[src/rtl/clint_timer_if.sv]
// Request/response bus of the core-local interruptor: single outstanding request,
// initiator holds the fields until the one-cycle bus_ready strobe.
interface clint_timer_if;
    logic [31:0] bus_addr;
    logic [31:0] bus_wdata;
    logic        bus_write;
    logic        bus_valid;
    logic [31:0] bus_rdata;
    logic        bus_ready;

    modport master (
        output bus_addr, bus_wdata, bus_write, bus_valid,
        input  bus_rdata, bus_ready
    );

    modport slave (
        input  bus_addr, bus_wdata, bus_write, bus_valid,
        output bus_rdata, bus_ready
    );
endinterface

[src/rtl/clint_timer.sv]
// Core-local interruptor: msip register, 64-bit mtime/mtimecmp and mtip compare.
// Define CLINT_PRESCALE_EN to tick mtime once every PRESCALE clk cycles instead of every cycle.
module clint_timer #(
    parameter logic [31:0] BASE_ADDR = 32'h0200_0000,
    parameter int unsigned PRESCALE  = 10
) (
    input  logic          clk,
    input  logic          rst_n,
    clint_timer_if.slave  bus,
    output logic          mtip,
    output logic          msip
);

    localparam logic [15:0] OFF_MSIP     = 16'h0000;
    localparam logic [15:0] OFF_MTCMP_LO = 16'h4000;
    localparam logic [15:0] OFF_MTCMP_HI = 16'h4004;
    localparam logic [15:0] OFF_MTIME_LO = 16'hBFF8;
    localparam logic [15:0] OFF_MTIME_HI = 16'hBFFC;

    if (PRESCALE < 1 || PRESCALE > 65535) begin : g_bad_prescale
        $error("clint_timer: PRESCALE must be in 1..65535");
    end

    typedef enum logic {
        IDLE,
        ACK
    } state_t;

    state_t      state_q, state_d;
    logic        sel, accept, wr_en, tick;
    logic [15:0] offset;
    logic [31:0] rd_mux, rdata_q;
    logic [63:0] mtime_q, mtimecmp_q;
    logic        msip_q, mtip_q;
    logic        unused_addr_bits;

    assign sel              = bus.bus_valid && (bus.bus_addr[31:16] == BASE_ADDR[31:16]);
    assign offset           = {bus.bus_addr[15:2], 2'b00};
    assign accept           = (state_q == IDLE) && sel;
    assign wr_en            = accept && bus.bus_write;
    assign unused_addr_bits = ^bus.bus_addr[1:0];

    // NOTE: every signal assigned in always_comb gets a default first, so no path infers a latch.
    always_comb begin
        state_d = state_q;
        case (state_q)
            IDLE:    if (sel) state_d = ACK;
            ACK:     state_d = IDLE;
            default: state_d = IDLE;
        endcase
    end

    always_comb begin
        rd_mux = '0;
        case (offset)
            OFF_MSIP:     rd_mux = {31'b0, msip_q};
            OFF_MTCMP_LO: rd_mux = mtimecmp_q[31:0];
            OFF_MTCMP_HI: rd_mux = mtimecmp_q[63:32];
            OFF_MTIME_LO: rd_mux = mtime_q[31:0];
            OFF_MTIME_HI: rd_mux = mtime_q[63:32];
            default:      rd_mux = '0;
        endcase
    end

`ifdef CLINT_PRESCALE_EN
    localparam logic [15:0] PRESCALE_LAST = 16'(PRESCALE - 1);
    logic [15:0] prescale_q;

    assign tick = (prescale_q == PRESCALE_LAST);

    // Free-running divider; mtime writes deliberately leave its phase alone.
    always_ff @(posedge clk or negedge rst_n) begin
        if (!rst_n)    prescale_q <= '0;
        else if (tick) prescale_q <= '0;
        else           prescale_q <= prescale_q + 16'd1;
    end
`else
    assign tick = 1'b1;
`endif

    // NOTE: sequential state uses non-blocking assignments so all registers update from pre-edge values.
    always_ff @(posedge clk or negedge rst_n) begin
        if (!rst_n) begin
            state_q <= IDLE;
            rdata_q <= '0;
        end else begin
            state_q <= state_d;
            // Holds the read value through ACK and returns to zero in IDLE.
            rdata_q <= (accept && !bus.bus_write) ? rd_mux : '0;
        end
    end

    // NOTE: the asynchronous reset reaches every architectural register, including the 64-bit timers.
    always_ff @(posedge clk or negedge rst_n) begin
        if (!rst_n) begin
            msip_q     <= 1'b0;
            mtimecmp_q <= '1;
            mtime_q    <= '0;
            mtip_q     <= 1'b0;
        end else begin
            if (wr_en && offset == OFF_MSIP)     msip_q            <= bus.bus_wdata[0];
            if (wr_en && offset == OFF_MTCMP_LO) mtimecmp_q[31:0]  <= bus.bus_wdata;
            if (wr_en && offset == OFF_MTCMP_HI) mtimecmp_q[63:32] <= bus.bus_wdata;

            // A write to either half beats the tick; the other half holds without carry.
            if (wr_en && offset == OFF_MTIME_LO)      mtime_q[31:0]  <= bus.bus_wdata;
            else if (wr_en && offset == OFF_MTIME_HI) mtime_q[63:32] <= bus.bus_wdata;
            else if (tick)                            mtime_q        <= mtime_q + 64'd1;

            mtip_q <= (mtime_q >= mtimecmp_q);
        end
    end

    assign bus.bus_ready = (state_q == ACK);
    assign bus.bus_rdata = rdata_q;
    assign mtip          = mtip_q;
    assign msip          = msip_q;

endmodule

[src/flat_wrapper.sv]
// flat-port wrapper written by rule: the top's interface ports become plain ports
module clint_timer_flat 
#(
    parameter logic [31:0] BASE_ADDR = 32'h0200_0000,
    parameter int unsigned PRESCALE  = 10
)
  (clk, rst_n, mtip, msip, bus_bus_addr, bus_bus_wdata, bus_bus_write, bus_bus_valid, bus_bus_rdata, bus_bus_ready);
  clint_timer_if bus_i ();
  input  logic clk;
  input  logic rst_n;
  output logic mtip;
  output logic msip;
  input wire logic [$bits(bus_i.bus_addr)-1:0] bus_bus_addr;
  input wire logic [$bits(bus_i.bus_wdata)-1:0] bus_bus_wdata;
  input wire logic [$bits(bus_i.bus_write)-1:0] bus_bus_write;
  input wire logic [$bits(bus_i.bus_valid)-1:0] bus_bus_valid;
  output wire logic [$bits(bus_i.bus_rdata)-1:0] bus_bus_rdata;
  output wire logic [$bits(bus_i.bus_ready)-1:0] bus_bus_ready;
  assign bus_i.bus_addr = bus_bus_addr;
  assign bus_i.bus_wdata = bus_bus_wdata;
  assign bus_i.bus_write = bus_bus_write;
  assign bus_i.bus_valid = bus_bus_valid;
  assign bus_bus_rdata = bus_i.bus_rdata;
  assign bus_bus_ready = bus_i.bus_ready;
  clint_timer #(.BASE_ADDR(BASE_ADDR), .PRESCALE(PRESCALE)) u_core (.clk(clk), .rst_n(rst_n), .bus(bus_i), .mtip(mtip), .msip(msip));
endmodule
[config.mk]
export PLATFORM = asap7
export DESIGN_NAME = clint_timer_flat
export DESIGN_NICKNAME = d
export VERILOG_FILES = /design/src/rtl/clint_timer_if.sv /design/src/rtl/clint_timer.sv /design/src/flat_wrapper.sv
export SDC_FILE = /design/constraint.sdc
export NUM_CORES = 1
export LEC_CHECK = 0
export ABC_AREA = 0
export BUFFER_PORTS_ARGS = -buffer_cell BUFx2_ASAP7_75t_R
export CAP_MARGIN = 20
export CORE_UTILIZATION = 35
export CORNER = BC
export CTS_BUF_LIST = BUFx8_ASAP7_75t_R
export CTS_CLUSTER_SIZE = 24
export DETAILED_ROUTE_END_ITERATION = 6
export SLEW_MARGIN = 5
export SYNTH_ARGS = -nofsm -noshare
export SYNTH_HDL_FRONTEND = slang
export SYNTH_SLANG_ARGS = --single-unit
[constraint.sdc]
# times in ps, capacitances in fF
create_clock -name clk -period 338 [get_ports clk]
set_clock_uncertainty 20 [all_clocks]
set_input_delay 50.7 -clock clk [delete_from_list [all_inputs] [get_ports clk]]
set_output_delay 50.7 -clock clk [all_outputs]
set_load 5 [all_outputs]
* Word level (Yosys, flattened, before mapping)
Cells that the tools add are included.
W data, S select, Z words.
** Word-level totals
- Logic and storage cells :: 35
- Bits in registers :: 163
- Bits of input ports :: 68
- Output and inout port bits :: 35
** Cells by class
- Muxes and demuxes :: 7
- Bitwise operators :: 1
- Equal/unequal tests :: 6
- $lt $le $gt $ge :: 1
- Add/sub/neg operators :: 1
- Reductions and logical operators :: 11
** Operator list (count)
- $pmux W32 S5 :: 1
- $mux W32 :: 4
- $add A64 B1 Y64 const B :: 1
- $ge A64 B64 Y1 :: 1
- $eq A14 B13 Y1 const B :: 2
- $eq A14 B14 Y1 const B :: 2
- $eq A16 B10 Y1 const B :: 1
- $logic_not A16 Y1 :: 1
- $logic_and A1 B1 Y1 :: 9
- $ne A2 B1 Y1 const B :: 1
- $pmux W1 S2 :: 1
- $logic_not A1 Y1 :: 1
- $mux W1 :: 1
- $not A1 Y1 :: 1

* Logic depth before layout (Yosys ltp)
Gate-level depths: netlist of run 1.
- Depth after elaboration :: 7
- Gate-level depth with buffers :: 11

* Least setup slack after synthesis of run 1
OpenSTA, ideal clock, no wires.
- Path type :: register -> register
- From :: register u_core.mtime_q[0]
- To :: register u_core.mtime_q[60]
- Required time :: 303.3 ps
- Slack :: 10.5 ps
- Arrival :: 292.8 ps
- Cell stages (with the launch flop) :: 10
- Path buffers :: 1
- Path through :: DFFASRHQNx1 OR5x1 OR5x1 BUFx6f OR3x2 OR4x1 OR5x1 NOR2x1 AO22x1 AO22x2
** Between the ends
- Longest elaborated chain between the ends :: 2
** RTL lines
- start: declaration :: line clint_timer.sv:33 : logic [63:0] mtime_q, mtimecmp_q;
- start signal: assignment :: line clint_timer.sv:106 : if (wr_en && offset == OFF_MTIME_LO) mtime_q[31:0] <= bus.bus_wdata;
- start signal: assignment :: line clint_timer.sv:108 : else if (tick) mtime_q <= mtime_q + 64'd1;
- $add A64 B1 Y64 :: line clint_timer.sv:108
- $mux W32 :: line clint_timer.sv:107 : else if (wr_en && offset == OFF_MTIME_HI) mtime_q[63:32] <= bus.bus_wdata;
No other way between the ends.
A chain may end at the register's enable or synchronous reset.

* Worst setup path in the final report of run 1
- From :: register u_core.mtime_q[0]
- To :: register u_core.mtime_q[57]
Same word-level chain as after synthesis.

==> results of run 1 <==
==> through the flow <==
step / power [mW] / setup WS (ps) / instance area (µm²) / instances / utilization
global route: 1.149 / 1.324 / 185.5 / 1635 / 0.4162
CTS: 1.123 / 6.381 / 185.5 / 1635 / 0.4162
detailed placement: 0.5858 / 13.49 / 179.1 / 1570 / 0.4018
floorplan: 0.5357 / 10.52 / 164.9 / 1311 / -
finish: 1.118 / 7.542 / 185.5 / 1635 / 0.4162
global placement: 0.5854 / 15.91 / 179.1 / 1570 / 0.4018
==> cells by family (layout without fill, tap and decap cells) <==
logic type / count (synthesis) / after routing / synth area share
XOR/XNOR: 36 / 36 / 0.03658
other: 1 / 163 / 0.0002771
buffers and inverters: 217 / 385 / 0.07823
adder cells (fa/ha/maj): 14 / 14 / 0.01164
flip-flops: 163 / 163 / 0.3914
AO/OA/AOI/OAI: 406 / 406 / 0.2996
AND/OR/NAND/NOR: 312 / 312 / 0.1822
==> cell type report <==
type                       instances  area (µm²)
clock buffer                      18       3.149
clock inverter                    14      0.8894
tap                              156       4.549
inverter                         124       5.424
tie                              163       7.130
multi-input combinational        768       83.67
timing repair buffer             229       18.94
sequential                       163       61.79
fill                            2354       260.3
==> cells in the mapped netlist (8+ instances only) <==
cell,count,area [µm²]
OR4x1,29,2.960
MAJx2,14,1.837
AO22x1,43,5.642
OA21x2,100,10.21
XNOR2x2,31,4.972
OR3x1,45,3.937
AOI22x1,28,4.082
OA222x2,17,2.974
OR5x1,15,1.750
AO32x1,9,1.050
INVx1,124,5.424
OR2x2,33,2.887
NOR2x1,47,4.112
AO21x1,100,8.748
DFFASRHQNx1,163,61.79
OA211x2,15,1.750
AND4x1,11,1.123
OAI21x1,25,2.916
AOI21x1,10,1.166
OAI22x1,43,6.269
BUFx2,91,6.634
NAND2x1,75,6.561
AND2x2,31,2.712
AO221x1,8,1.166
AND3x1,17,1.487
==> state kept, by name, summed over array words and instances (netlist names) <==
| name | count |
|---|---|
| u_core.msip | 1 |
| u_core.bus.bus_rdata | 32 |
| u_core.mtimecmp_q | 64 |
| u_core.mtip | 1 |
| u_core.bus.bus_ready | 1 |
| u_core.mtime_q | 64 |
==> worst max path at each step <==
stage | cells after the start | to | startpoint
after floorplan | 9 | u_core.mtime_q[60] | u_core.mtime_q[0]
after global placement | 9 | u_core.mtime_q[57] | u_core.mtime_q[0]
after detailed placement | 9 | u_core.mtime_q[57] | u_core.mtime_q[0]
after CTS | 9 | u_core.mtime_q[63] | u_core.mtime_q[0]
after global routing | 9 | u_core.mtime_q[57] | u_core.mtime_q[0]
final | 9 | u_core.mtime_q[57] | u_core.mtime_q[0]
==> worst min-delay path, stage by stage <==
cell	delay, ps
BUFx2	16
OAI21x1	12
AOI22x1	7
==> where the power goes <==
group	internal, mW	switching, mW
combinational	0.0281	0.0566
clock	0.256	0.281
sequential	0.497	0.000000535
==> repair_timing <==
item | CTS | global route
setup buffers | 0 | 0
hold buffers | 33 | 0
endpoints found under the hold margin | 81 | 0
==> metal layers <==
layer  routed length [µm]  vias to the layer above  part of all wire
M5                     91                        0             0.021
M2                   1672                     7338              0.39
M6                      0                        0                 0
M4                    416                       77             0.097
M3                   2103                      835              0.49
M1                      -                     4560                 -
M7                      0                        -                 0
==> results by group, run 1 <==
STA
  – Crit path time final: 330.5 ps
  – Final worst hold slack: 2.932 ps
  – Fmax achieved: 3.026 GHz
  – Final setup TNS: 0 ps
  – RSZ-0062 raised after global routing: false
  – Final Hold Vio Count: 0
  – Final setup viols: 0
  – Period utilisation layout: 0.9777
  – Final Slew Violations: 0
  – Worst slew pin tran: 178.5 ps
  – Relative max-transition margin: 0.4421

GRT
  – Global routing usage on M4: 0.02343
  – First-pass GRT wire length: 6446 µm
  – GRT overflow: 0
  – Overall Global Routing Usage: 0.09605
  – Global Route M3 Usage: 0.1933
  – Pin count of the biggest net entering global routing: 46
  – GRT busiest layer: M2
  – M2 Resource Use GR: 0.2304
  – Vias in the first global route: 11444

Floorplan
  – Core Area: 445.8 µm²
  – Starting Density: 0.3541
  – # rows: 78
  – Overall die area: 540.0 µm²
  – Boundary pin count: 103
  – Die Height: 23.24 µm
  – Chip Width: 23.24 µm

Place
  – Post-DP HPWL: 3133 µm
  – RD Place Congestion: 0.5883
  – Port Buffers: 100

Critical path
  – CP top delay family: simple AND/OR/NAND/NOR gates
  – Critical Path Most Common Cell: OR5x1
  – CP max stage cell: DFFASRHQNx1
  – R2r worst-path depth: 9
  – Arr. time, crit path: 346 ps
  – Crit-path max FO: 8
  – Startpoint Class: flop
  – Setup CP Type: flop to flop
  – CP bufs+invs: 1
  – Cell chain of the critical path: OR5x1 -> OR5x1 -> OR3x2 -> OR3x1 -> BUFx3 -> NOR3x1 -> AND3x1 -> AO21x1 -> AO22x1
  – Slowest stage delay, CP: 48 ps
  – Reg2reg end: u_core.mtime_q[57]
  – R2r startpoint: u_core.mtime_q[0]
  – Crit. End Element: flop
  – CP required: 354 ps
  – Worst reg2reg setup slack: 8 ps

Worst hold path
  – Min-delay src: bus_bus_wdata[15]
  – Hold Path Sink: u_core.mtime_q[47]
  – Hold Path Class: input port to flop
  – Hold path depth: 3

Pwr
  – Peak supply drop: 2.223 mV
  – Pleak: 114.1 nW
  – Pwr dens: 6028 mW/mm²

Route
  – DRC violations left: 0
  – Antenna-violating nets left: 0
  – Via/cell ratio: 7.835
  – First-pass detailed-route iteration total: 4
  – Via count: 12810
  – WL/cell: 2.620 µm
  – Starting DRT DRC Count: 280
  – DRT Wirelength: 4284 µm

Final layout
  – Share of cells above drive strength 1: 0.3469
  – Area growth syn-to-layout: 17.54%
  – Commonest cells after routing, fill and taps aside: DFFASRHQNx1, TIEHIx1, BUFx2, INVx1
  – Fin nets: 1534
  – # diodes: 0

Clock tree
  – H-tree lvl count: 4
  – TritonCTS buffer count: 17
  – Clk slew on worst S/H paths: 15 ps
  – Clk buf depth: 2
  – CTS tree: built
  – CTS resizes: 0
  – Latest clock arrival within the worst-skew pair: 51 ps
  – Root buffer cell: BUFx8
  – Clock Sinks: 163

Synth
  – Register area share after synthesis: 0.3914
  – Top_reg_cell synth: DFFASRHQNx1
  – Post-Synthesis Cells: 1149
  – Post-Syn Area per Cell: 0.1374 µm²
  – Async set or reset register ratio after synthesis: 1.000
  – Synthesized area: 157.9 µm²
  – Synth warn: 1
  – Seq cells post-synth: 163
  – Synth unique cells: 38

Status
  – Outcome: finished clean

Job
  – Maximum capacitance violations: 0
Power figures use the tool's default switching activity.
==> inputs of run 2 (changes only) <==
--- a/config.mk
+++ b/config.mk
@@ -10,7 +10,7 @@
 export CAP_MARGIN = 20
 export CORE_UTILIZATION = 35
 export CORNER = BC
-export CTS_BUF_LIST = BUFx8_ASAP7_75t_R
+export CTS_BUF_LIST = BUFx4_ASAP7_75t_R BUFx8_ASAP7_75t_R BUFx16f_ASAP7_75t_R
 export CTS_CLUSTER_SIZE = 24
 export DETAILED_ROUTE_END_ITERATION = 6
 export SLEW_MARGIN = 5
==> results by group, run 2 (synthesis gave the netlist of run 1 again) <==
Critical path
  – CP max stage cell: OR5x1
  – Setup CP Type: flop to flop
  – Critical Path Most Common Cell: OR5x1
  – Startpoint Class: flop
  – Crit-path max FO: 8
  – Reg2reg end: u_core.mtime_q[57]
  – Cell chain of the critical path: OR5x1 -> OR5x1 -> OR3x2 -> OR3x1 -> BUFx3 -> NOR3x1 -> AND3x1 -> AO21x1 -> AO22x1
  – CP required: 382 ps
  – R2r startpoint: u_core.mtime_q[1]
  – Worst reg2reg setup slack: 7 ps
  – R2r worst-path depth: 9
  – Slowest stage delay, CP: 45 ps
  – Crit. End Element: flop
  – Arr. time, crit path: 375 ps

STA
  – Worst slew pin tran: 114.7 ps
  – Relative max-transition margin: 0.6416
  – Final Hold Vio Count: 0
  – RSZ-0062 raised after global routing: false
  – Final worst hold slack: 3.267 ps
  – Period utilisation layout: 0.9791
  – Final setup viols: 0
  – Final setup TNS: 0 ps
  – Final Slew Violations: 0
  – Final setup margin: 7.070 ps
  – Fmax achieved: 3.022 GHz
  – Crit path time final: 330.9 ps

Route
  – Routed wl M4: 433 µm
  – Via/cell ratio: 7.596
  – Antenna-violating nets left: 0
  – Wl on M2: 1713 µm
  – First-pass detailed-route iteration total: 4
  – WL/cell: 2.505 µm
  – Via count: 13415
  – DRC violations left: 0
  – DRT Wirelength: 4424 µm
  – Starting DRT DRC Count: 296
  – DR WL M3: 2184 µm

Floorplan
  – Starting Density: 0.3541
  – Chip Width: 23.24 µm
  – Boundary pin count: 103
  – # rows: 78
  – Overall die area: 540.0 µm²
  – Core Area: 445.8 µm²
  – Die Height: 23.24 µm

GRT
  – Overall Global Routing Usage: 0.09891
  – GRT overflow: 0
  – Pin count of the biggest net entering global routing: 41
  – First-pass GRT wire length: 6663 µm
  – Vias in the first global route: 12017

Final layout
  – Area growth syn-to-layout: 25.17%
  – Final Util: 0.4432
  – Final std cells w/o fill: 1766
  – Commonest non-fill, non-tap cell in the layout: BUFx2
  – Fin nets: 1665
  – # fillers: 2395
  – Commonest cells after routing, fill and taps aside: BUFx2, DFFASRHQNx1, TIEHIx1, INVx1
  – Multi-input logic area: 83.67 µm²
  – Cell area after layout: 197.6 µm²
  – Share of cells above drive strength 1: 0.4025
  – Register area: 61.79 µm²
  – # diodes: 0

Pwr
  – Peak supply drop: 4.273 mV
  – Pwr dens: 7353 mW/mm²
  – Pleak: 125.0 nW
  – Power Total: 1.453 mW

Place
  – Placed cell area: 179.1 µm²
  – Post-DP HPWL: 3133 µm
  – Placed Cells: 1570
  – Port Buffers: 100
  – Pre-CTS WS: 13.49 ps
  – RD Place Congestion: 0.5883

Clock tree
  – CTS tree: built
  – CTS resizes: 0
  – Clk slew on worst S/H paths: 12 ps
  – Clock Sinks: 163
  – Clk buf depth: 2
  – H-tree lvl count: 4
  – TritonCTS buffer count: 17
  – Latest clock arrival within the worst-skew pair: 83 ps
  – Root buffer cell: BUFx4

Job
  – Maximum capacitance violations: 0

Worst hold path
  – Min-delay src: bus_bus_wdata[20]
  – Hold Path Class: input port to flop
  – Hold path depth: 5
  – Hold Path Sink: u_core.mtimecmp_q[20]

Status
  – Outcome: finished clean
[run 2: changes by cell type in the layout (fill, tap and decap cells not counted)]
cell | before | now
BUFx4 | 1 | 6
BUFx16f | 0 | 16
BUFx2 | 132 | 263
BUFx8 | 18 | 1
INVx1 | 128 | 124
[run 2: per-layer routing]
| metal | up-vias | part of all wire | global-route usage |
|---|---|---|---|
| M4 | 83 | 0.098 | 0.02336 |
| M7 | - | 0 | 0 |
| M2 | 7669 | 0.39 | 0.2373 |
| M1 | 4822 | - | - |
| M5 | 0 | 0.021 | 0.02281 |
| M6 | 0 | 0 | 0 |
| M3 | 841 | 0.49 | 0.1994 |
[run 2: repair_timing]
action                     in CTS  in global routing
setup buffers                   0                  0
setup endpoints to repair       1                  0
hold buffers                  164                  0
hold endpoints to repair      197                  0
[run 2: final cells by class]
class / instances / share of cell area
clock buffers: 22 / 0.02944
clock inverters: 10 / 0.003616
inverters: 124 / 0.02745
multi-input cells: 768 / 0.4235
flip-flops and latches: 163 / 0.3127
well taps: 156 / 0.02302
tie cells: 163 / 0.03608
repair buffers: 360 / 0.1442
[run 2: worst max path at each step]
stage / from / to / slack (ps) / cells past startpoint
detailed placement: u_core.mtime_q[0] / u_core.mtime_q[57] / 13 / 9
floorplan: u_core.mtime_q[0] / u_core.mtime_q[60] / 11 / 9
global placement: u_core.mtime_q[0] / u_core.mtime_q[57] / 16 / 9
CTS: u_core.mtime_q[1] / u_core.mtime_q[63] / 4 / 9
finish: u_core.mtime_q[1] / u_core.mtime_q[57] / 7 / 9
global route: u_core.mtime_q[1] / u_core.mtime_q[63] / 2 / 9
[run 2: critical path, delay by kind of cell, from the launching register on]
family                 cells  cell delay (ps)
buffers and inverters      1               25
DFF                        1               44
and+or+nand+nor            6              193
AOI/OAI and AO/OA          2               27
[run 2: power breakdown]
group	leakage (nW)	internal (mW)	switching, mW
combinational	100	0.0454	0.0622
sequential	18.5	0.498	0.000000536
clock	6.22	0.519	0.328
==> inputs of run 3 (changes only) <==
--- a/config.mk
+++ b/config.mk
@@ -8,7 +8,7 @@
 export ABC_AREA = 0
 export BUFFER_PORTS_ARGS = -buffer_cell BUFx2_ASAP7_75t_R
 export CAP_MARGIN = 20
-export CORE_UTILIZATION = 35
+export CORE_UTILIZATION = 25
 export CORNER = BC
 export CTS_BUF_LIST = BUFx4_ASAP7_75t_R BUFx8_ASAP7_75t_R BUFx16f_ASAP7_75t_R
 export CTS_CLUSTER_SIZE = 24
==> results by group, run 3 (synthesis gave the netlist of run 1 again) <==
Critical path
  – Crit. End Element: flop
  – Slowest stage delay, CP: 46 ps
  – Setup CP Type: flop to flop
  – Cell chain of the critical path: OR5x1 -> OR5x1 -> BUFx3 -> OR3x1 -> OR5x1 -> OR4x1 -> NOR2x1 -> AO22x1 -> AO22x1
  – Startpoint Class: flop
  – CP bufs+invs: 1
  – Crit-path max FO: 4
  – CP max stage cell: OR5x1
  – Critical Path Most Common Cell: OR5x1
  – CP required: 364 ps
  – Arr. time, crit path: 356 ps
  – R2r worst-path depth: 9
  – Crit. path cell count: 9
  – CP top delay family: simple AND/OR/NAND/NOR gates

Pwr
  – Switch share: 0.2789
  – Pleak: 118.1 nW
  – Gate power share: 0.064
  – Switching Power: 0.4034 mW
  – Reg power frac: 0.345
  – Peak supply drop: 3.352 mV
  – Pwr dens: 7569 mW/mm²
  – Cell Int Power: 1.043 mW
  – Clock power share: 0.591

STA
  – Fmax achieved: 3.035 GHz
  – Worst slew pin tran: 152.0 ps
  – Final setup margin: 8.528 ps
  – Final setup TNS: 0 ps
  – Crit path time final: 329.5 ps
  – Period utilisation layout: 0.9748
  – Final Slew Violations: 0
  – Final setup viols: 0
  – Final Hold Vio Count: 0
  – Relative max-transition margin: 0.5249
  – RSZ-0062 raised after global routing: false
  – Final worst hold slack: 1.002 ps

Final layout
  – Area growth syn-to-layout: 21.05%
  – Fin nets: 1562
  – Share of cells above drive strength 1: 0.3623
  – Final Util: 0.3070
  – Multi-input logic area: 83.69 µm²
  – # diodes: 0
  – Commonest cells after routing, fill and taps aside: BUFx2, DFFASRHQNx1, TIEHIx1, INVx1
  – Cell area after layout: 191.1 µm²
  – # fillers: 2853
  – Commonest non-fill, non-tap cell in the layout: BUFx2
  – Register area: 61.79 µm²

Route
  – First-pass detailed-route iteration total: 4
  – Antenna-violating nets left: 0
  – Starting DRT DRC Count: 277
  – WL/cell: 2.662 µm
  – Via count: 13096
  – Via/cell ratio: 7.745
  – DRC violations left: 0
  – DRT Wirelength: 4501 µm

Floorplan
  – Starting Density: 0.2536
  – Chip Width: 27.13 µm
  – Core Area: 622.4 µm²
  – # rows: 92
  – Boundary pin count: 103
  – Overall die area: 735.9 µm²
  – Die Height: 27.13 µm

Clock tree
  – CTS tree: built
  – Post-CTS setup buffers: 0
  – Root buffer cell: BUFx8
  – Clk buf depth: 2
  – TritonCTS buffer count: 17
  – Clk slew on worst S/H paths: 11 ps
  – H-tree lvl count: 4
  – Clock Sinks: 163
  – Latest clock arrival within the worst-skew pair: 63 ps

Place
  – Port Buffers: 100
  – Post-DP HPWL: 3258 µm
  – RD Place Congestion: 0.5996
  – Placed cell area: 179.3 µm²
  – Pre-CTS WS: 12.43 ps

Worst hold path
  – Hold Path Class: input port to asynchronous set/reset pin

GRT
  – First-pass GRT wire length: 6732 µm
  – Overall Global Routing Usage: 0.07358
  – GRT overflow: 0
  – Vias in the first global route: 11579
  – Pin count of the biggest net entering global routing: 54

Status
  – Outcome: finished clean

Job
  – Maximum capacitance violations: 0
==> run 3: cell types whose count changed in the layout (fill, tap and decap cells not counted), sizes merged <==
cell / delta
BUF: -104
INV: +1
==> run 3: final cells by class <==
class,instances,share of cell area
inverters,124,0.02838
tie cells,163,0.03731
well taps,184,0.02808
clock inverters,11,0.004960
multi-input cells,768,0.4380
flip-flops and latches,163,0.3234
clock buffers,21,0.03067
repair buffers,257,0.1093
==> run 3: power by group through the flow <==
stage | Combinational [mW] | Sequential (mW) | Clock [mW]
4_1_cts | 0.0926 | 0.499 | 0.865
3_3_place_gp | 0.0744 | 0.510 | 0
5_1_grt | 0.0987 | 0.498 | 0.888
2_1_floorplan | 0.0259 | 0.510 | 0
6_report | 0.0926 | 0.499 | 0.855
3_5_place_dp | 0.0746 | 0.510 | 0
==> run 3: through the flow <==
stage               std cells  total power [mW]
CTS                      1690             1.456
detailed placement       1591            0.5845
floorplan                1311            0.5357
global route             1691             1.485
finish                   1691             1.446
global placement         1591            0.5842
==> run 3: tightest hold or removal path, cell delays in order <==
cell and delay [ps]:
BUFx2 10, BUFx4 20, BUFx6f 21
==> run 3: worst paths after layout <==
| kind | start | end | slack, ps |
|---|---|---|---|
| worst max register to register | u_core.mtime_q[0] | u_core.mtime_q[63] | 9 |
| max in group asynchronous | rst_n | u_core.mtimecmp_q[20] | 204 |
| min in group clk | bus_bus_wdata[4] | u_core.mtime_q[36] | 3 |
| worst min register to register | u_core.mtime_q[55] | u_core.mtime_q[55] | 27 |
| worst min-delay path | rst_n | u_core.mtime_q[3] | 1 |
| worst max-delay path | u_core.mtime_q[0] | u_core.mtime_q[63] | 9 |
==> run 3: metal layers <==
metal	part of all wire	wire length (µm)	track usage	up-vias
M7	0	0	0	-
M6	0	0	0	0
M5	0.019	86	0.01482	0
M4	0.11	483	0.01951	85
M3	0.48	2144	0.1429	909
M2	0.40	1786	0.1821	7486
M1	-	-	-	4616
==> run 3: repair_timing <==
item | 4_1_cts | 5_1_grt
setup endpoints to repair | 0 | 1
resized for setup | 0 | 1
hold buffers | 67 | 1
hold endpoints to repair | 134 | 1
